**src/rtl/instr_fetch_unit.sv**
```systemverilog
// Instruction fetch: issues BRAM reads from an internal PC and queues {pc, instr} for decode.
// The issue credit counts the in-flight read, so a returning word always finds a free slot.
module instr_fetch_unit #(
  parameter int          ADDR_W     = 10,
  parameter logic [31:0] RESET_PC   = 32'h0000_0000,
  parameter int          FIFO_DEPTH = 2
) (
  input  logic              clk,
  input  logic              rst,
  input  logic              fetch_en,
  input  logic              redirect_valid,
  input  logic [31:0]       redirect_pc,
  output logic [ADDR_W-1:0] imem_addr,
  output logic              imem_we,
  output logic [31:0]       imem_wdata,
  input  logic [31:0]       imem_rdata,
  output logic              if_valid,
  input  logic              if_ready,
  output logic [31:0]       if_instr,
  output logic [31:0]       if_pc
);

  localparam int PW = $clog2(FIFO_DEPTH);
  localparam logic [PW+1:0] DEPTH_V = (PW+2)'(FIFO_DEPTH);
  localparam logic [PW:0]   FULL_V  = (PW+1)'(FIFO_DEPTH);

  logic [31:0]   pc;
  logic [31:0]   req_pc;
  logic [31:0]   issue_pc;
  logic [31:0]   redirect_base;
  logic          inflight;
  logic          issue;
  logic          pop;
  logic          push;
  logic [PW:0]   wr_ptr;
  logic [PW:0]   rd_ptr;
  logic [PW:0]   count;
  logic [PW+1:0] committed;
  logic [31:0]   fifo_pc    [FIFO_DEPTH];
  logic [31:0]   fifo_instr [FIFO_DEPTH];

  assign count         = wr_ptr - rd_ptr;
  assign if_valid      = (count != '0);
  assign pop           = if_valid & if_ready;
  assign push          = inflight & ~redirect_valid;
  assign committed     = {1'b0, count} + (PW+2)'(inflight) - (PW+2)'(pop);
  assign redirect_base = redirect_pc & ~32'h3;

  // A redirect bypasses the PC register so its first read goes out in the same cycle.
  assign issue_pc  = redirect_valid ? redirect_base : pc;
  assign issue     = fetch_en & (redirect_valid | (committed < DEPTH_V));
  assign imem_addr = issue_pc[ADDR_W+1:2];

  assign imem_we    = 1'b0;
  assign imem_wdata = 32'h0;

  assign if_instr = if_valid ? fifo_instr[rd_ptr[PW-1:0]] : 32'h0;
  assign if_pc    = if_valid ? fifo_pc[rd_ptr[PW-1:0]]    : 32'h0;

  always_ff @(posedge clk) begin
    if (rst) begin
      pc       <= RESET_PC;
      req_pc   <= 32'h0;
      inflight <= 1'b0;
      wr_ptr   <= '0;
      rd_ptr   <= '0;
    end else begin
      inflight <= issue;
      if (issue) begin
        req_pc <= issue_pc;
      end
      if (redirect_valid) begin
        pc     <= redirect_base + (fetch_en ? 32'd4 : 32'd0);
        wr_ptr <= '0;
        rd_ptr <= '0;
      end else begin
        if (issue) begin
          pc <= pc + 32'd4;
        end
        if (push) begin
          wr_ptr <= wr_ptr + (PW+1)'(1);
        end
        if (pop) begin
          rd_ptr <= rd_ptr + (PW+1)'(1);
        end
      end
    end
  end

  always_ff @(posedge clk) begin
    if (push) begin
      fifo_pc[wr_ptr[PW-1:0]]    <= req_pc;
      fifo_instr[wr_ptr[PW-1:0]] <= imem_rdata;
    end
  end

`ifndef SYNTHESIS
  no_overflow: assert property (@(posedge clk) disable iff (rst) !(push && count == FULL_V));
`endif

endmodule

```
**config.mk**
```make
export PLATFORM = ihp-sg13g2
export DESIGN_NAME = instr_fetch_unit
export DESIGN_NICKNAME = d
export VERILOG_FILES = /design/src/rtl/instr_fetch_unit.sv
export SDC_FILE = /design/constraint.sdc
export NUM_CORES = 1
export LEC_CHECK = 0
export BUFFER_PORTS_ARGS = -buffer_cell sg13g2_buf_2
export CAP_MARGIN = 30
export CORE_UTILIZATION = 45
export DETAILED_ROUTE_END_ITERATION = 12
export GPL_TIMING_DRIVEN = 1
export PLACE_DENSITY = 0.67
export SYNTH_ARGS = -nofsm -noshare
export SYNTH_HDL_FRONTEND = slang
export SYNTH_SLANG_ARGS = --single-unit
```
**constraint.sdc**
```tcl
create_clock -name clk -period 4.7 [get_ports clk]
set_input_delay 0.94 -clock clk [delete_from_list [all_inputs] [get_ports clk]]
set_output_delay 0.94 -clock clk [all_outputs]
set_load 0.02 [all_outputs]
```
**Word level (Yosys, flattened, before mapping)**

Memories as Yosys holds them, arrays and structs flattened. A register that Yosys moved wholly into a read port is not among the register bits.
Index checks and enable logic that the tools add are counted.
W data, S select, Z words.

- Order comparisons: 1
- $mul: 0
- Reductions and logical operators: 3
- Muxes and demuxes: 12
- Equality and inequality tests: 0
- Divide/modulo/power cells: 0
- Bitwise logic cells: 5
- Shift-type cells: 0
- $add $sub $neg: 7

Operator list:

| operator | number |
|---|---|
| $mux W32 | 5 |
| $add A32 B3 Y32 | 1 |
| $add A32 B3 Y32 const B | 1 |
| $mux W1 | 6 |
| $add A2 B1 Y2 const B | 2 |
| $reduce_bool A2 Y1 | 2 |
| $add A2 B1 Y3 | 1 |
| $and A1 B1 Y1 | 3 |
| $lt A3 B2 Y1 const B | 1 |
| $mux W3 | 1 |
| $sub A3 B1 Y3 | 1 |
| $reduce_or A2 Y1 | 1 |
| $sub A2 B2 Y2 | 1 |
| $not A1 Y1 | 1 |
| $or A1 B1 Y1 | 1 |

- Latch bits: 0
- Output and inout bits: 108
- Register bits after elaboration: 69
- Memories kept: 2
- RAM bits: 128
- Word-level logic and storage cells: 35
- ROM bits: 0

Memory list:

| name | depth | width | read ports | clocked after Yosys merged registers in | write ports | RTL line | source |
|---|---|---|---|---|---|---|---|
| fifo_instr | 2 | 32 | 1 | 1 | 1 | 40 | `logic [31:0] fifo_instr [FIFO_DEPTH];` |
| fifo_pc | 2 | 32 | 1 | 1 | 1 | 39 | `logic [31:0] fifo_pc [FIFO_DEPTH];` |

**Depth between registers and ports, before layout**

- Depth in word-level cells: 9
- Mapped depth: 9
- Mapped depth without buffers: 6

**Worst setup path after synthesis**

OpenSTA, ideal clock, no wires.

- Path kind: in2out
- From: input port redirect_valid
- To: output port imem_addr[6]
- Data required time: 3.760 ns
- Data arrival time: 1.555 ns
- Path slack: 2.205 ns
- Stages on the path: 4
- Cell sequence: buf_2 -> buf_1 -> mux2_2 -> buf_1

- Cells in the longest elaborated chain, start to end: 1

Ends and longest elaborated chain:

| element | RTL line | source |
|---|---|---|
| start: declaration | 11 | `input logic redirect_valid,` |
| $mux W32 | 50 | `assign issue_pc = redirect_valid ? redirect_base : pc;` |
| end: declaration | 13 | `output logic [ADDR_W-1:0] imem_addr,` |

No other way between the ends.

**Final worst setup path**

- From: register wr_ptr[0]
- To: output port if_pc[21]

- Cells in the longest elaborated chain, start to end: 3

Ends and longest elaborated chain:

| element | RTL line | source |
|---|---|---|
| start: declaration | 35 | `logic [PW:0] wr_ptr;` |
| start signal: assignment | 81 | `wr_ptr <= wr_ptr + (PW+1)'(1);` |
| $sub A2 B2 Y2 | 42 | `assign count = wr_ptr - rd_ptr;` |
| $reduce_bool A2 Y1 | 43 | `assign if_valid = (count != '0);` |
| $mux W32 | 58 | `assign if_pc = if_valid ? fifo_pc[rd_ptr[PW-1:0]] : 32'h0;` |
| end: declaration | 20 | `output logic [31:0] if_pc` |

No other way between the ends.

==> metrics.txt <==
status=complete, but fails checks; failing checks=fanout limit; Resized cells post-CTS=0; core box area=40700 um2; fin. max-slew vios=0; first-pass GRT wire length=52700 um; cell accounting for the most synthesized area=dfrbpq_1; ANT nets after route=0; sequential share of the synthesized area=50.8%; Reg area=9450 um2; # diodes=0; setup TNS=0 ns; Synth Flop Type=dfrbpq_1; Max VDD drop=0.00305 V; P&R area growth vs syn=22.0%; reg2reg end=pc[29]; min Tclk post-route=2.84 ns; Finished Layout Cells=1430; pins over their fanout limit=1; # rows=53; crit path kind=reg2out; worst reg2reg startpoint=pc[6]; Total Routed Length=33400 um; Leak Pwr=1240 nW; FF+latch count, synth=193; Worst Hold Class=reg2reg; Worst Clk Skew=0.00850 ns; Starting Density=45.8%; TritonCTS Buffers=49; Via density=5.24; largest net degree at the start of global routing=17; RSZ-0062 raised after global routing=no; CTS tree=built; clk sink count=193; io pins=177; drt pass-1 iters=4; CP Max Fanout=8; First DRT Iteration DRCs=230; filler cell count=2249; number of global-route vias before repair=8120; fmax=352 MHz; # Taps=0; slew at the pin with the worst max-slew slack=0.530 ns; nets=1500; Setup crit end kind=output pin; Synth top cells by count=dfrbpq_1 (193), mux2_1 (151), nor2_1 (134), buf_1 (112), a21oi_1 (96); Synth warnings=1; Max-Cap Viols=0; final hold violation count=0; crit path to=if_pc[21]; gr ovfl total=0; crit share post-route=60.4%; post-CTS setup buffers=0; Via Count=7498; Routability Congestion=0.534; Skew-Pair Late Insertion Delay=0.38 ns; mean area per synthesized cell=17.8 um2; Die W=238 um; top cells by area, synth=dfrbpq_1 (51%), mux2_1 (15%), nor2_1 (5.2%); share of layout cells above drive strength 1=13.6%; Post-Synthesis Cells=1046; Fin Hold WS=0.312 ns; multi-input logic area=8100 um2; total track usage=7.81%; area of the mapped netlist=18600 um2; final setup violation count=0; die area=56800 um2; die height=238 um; Worst-path clk slew=0.03 ns; worst reg2reg path depth=7; CP startpoint=wr_ptr[0]; wire per inst=23.4 um; Worst slew margin=78.9%; fin util=55.8%; P per Cell Area=196 nW/um2; CTS hold repair buffers=0; antenna violations before repair=0; DPL Wire Length=26600 um; htree depth=5; crit path DAT=1.90 ns; R2R Setup Slk=2.84 ns; Synth cell types=33; drc violations=0; Buffers on Ports=141; count leader, synth=dfrbpq_1; Root Buffer=buf_8; WP data required=3.76 ns; Max Buffers Root-to-Sink=3; Placed Instances=1380; CP startpoint kind=register; Synth top area share=50.8%
## stage by stage
| step | instance area (um2) | setup slack, ns | total power, mW |
|---|---|---|---|
| 2_1_floorplan | 20200 | 2.20 | 2.85 |
| 3_3_place_gp | 21200 | 1.96 | 2.96 |
| 3_5_place_dp | 21200 | 1.92 | 2.97 |
| 4_1_cts | 22700 | 1.81 | 4.48 |
| 5_1_grt | 22700 | 1.65 | 4.61 |
| 6_report | 22700 | 1.86 | 4.45 |
## per-layer routing
| metal | wire [um] | global-route usage (%) | vias up |
|---|---|---|---|
| Metal1 | - | - | 4222 |
| Metal2 | 17400 | 18.4 | 3226 |
| Metal3 | 15700 | 13.3 | 50 |
| Metal4 | 328 | 0 | 0 |
| Metal5 | 0 | 0 | - |
## placed cells by master, fill, tap and decap left out, types with 2 or more instances in the layout
cell / instances
dfrbpq_1: 193
tiehi: 193
mux2_1: 151
buf_2: 141
nor2_1: 134
a21oi_1: 96
buf_1: 90
nor2b_1: 71
nor3_1: 36
nand4_1: 33
tielo: 33
buf_8: 33
xor2_1: 29
nand2_1: 28
o21ai_1: 28
nand3_1: 26
xnor2_1: 24
and2_1: 17
buf_16: 16
inv_1: 13
nand2b_1: 11
and3_1: 11
and4_1: 7
nor4_2: 3
a21o_1: 3
nor4_1: 2
a221oi_1: 2
## how the worst min path moves through the flow
stage / startpoint / to / slack (ns) / depth (start not counted)
global route: fifo_pc[0][24] / fifo_pc[0][24] / 0.32 / 1
global placement: req_pc[23] / req_pc[23] / 0.30 / 2
CTS: req_pc[23] / req_pc[23] / 0.31 / 2
finish: req_pc[23] / req_pc[23] / 0.31 / 2
detailed placement: req_pc[23] / req_pc[23] / 0.31 / 2
floorplan: req_pc[1] / req_pc[1] / 0.27 / 1
## worst max-delay path, cell delays in order (launching register included)
cell and delay (ns):
dfrbpq_1 0.26, xnor2_1 0.15, and2_1 0.25, buf_1 0.18, buf_1 0.19, buf_1 0.17, buf_1 0.16, nor2_1 0.07
buf_2 0.10
## final cells by class
cell class / count / share of cell area (%)
inverters: 13 / 0.320
clock inverters: 1 / 0.0240
tie cells: 226 / 7.22
repair buffers: 231 / 8.51
multi-input cells: 717 / 35.7
flip-flops and latches: 193 / 41.6
clock buffers: 49 / 6.62
## kinds of logic (layout without fill, tap and decap cells)
kind of cell,count (synthesis),count (layout),synth area share [%]
other,2,226,0.0780
AND/OR/NAND/NOR,382,382,18.1
multiplexers,152,152,14.8
AO/OA/AOI/OAI,130,130,6.46
flip-flops,193,193,50.8
buffers and inverters,134,294,5.62
XOR/XNOR,53,53,4.13
## power breakdown
group / total, mW / switching (mW) / internal (mW)
Combinational: 0.398 / 0.193 / 0.205
Sequential: 2.55 / 0.0698 / 2.48
Clock: 1.50 / 0.489 / 1.01
## registers in the layout, indices dropped and copies added (netlist names), named ones only
| register | count |
|---|---|
| fifo_instr | 64 |
| fifo_pc | 62 |
| req_pc | 31 |
| pc | 30 |
| rd_ptr | 2 |
| wr_ptr | 2 |
| inflight | 1 |
Note: power is estimated with default switching activity, not from simulation.
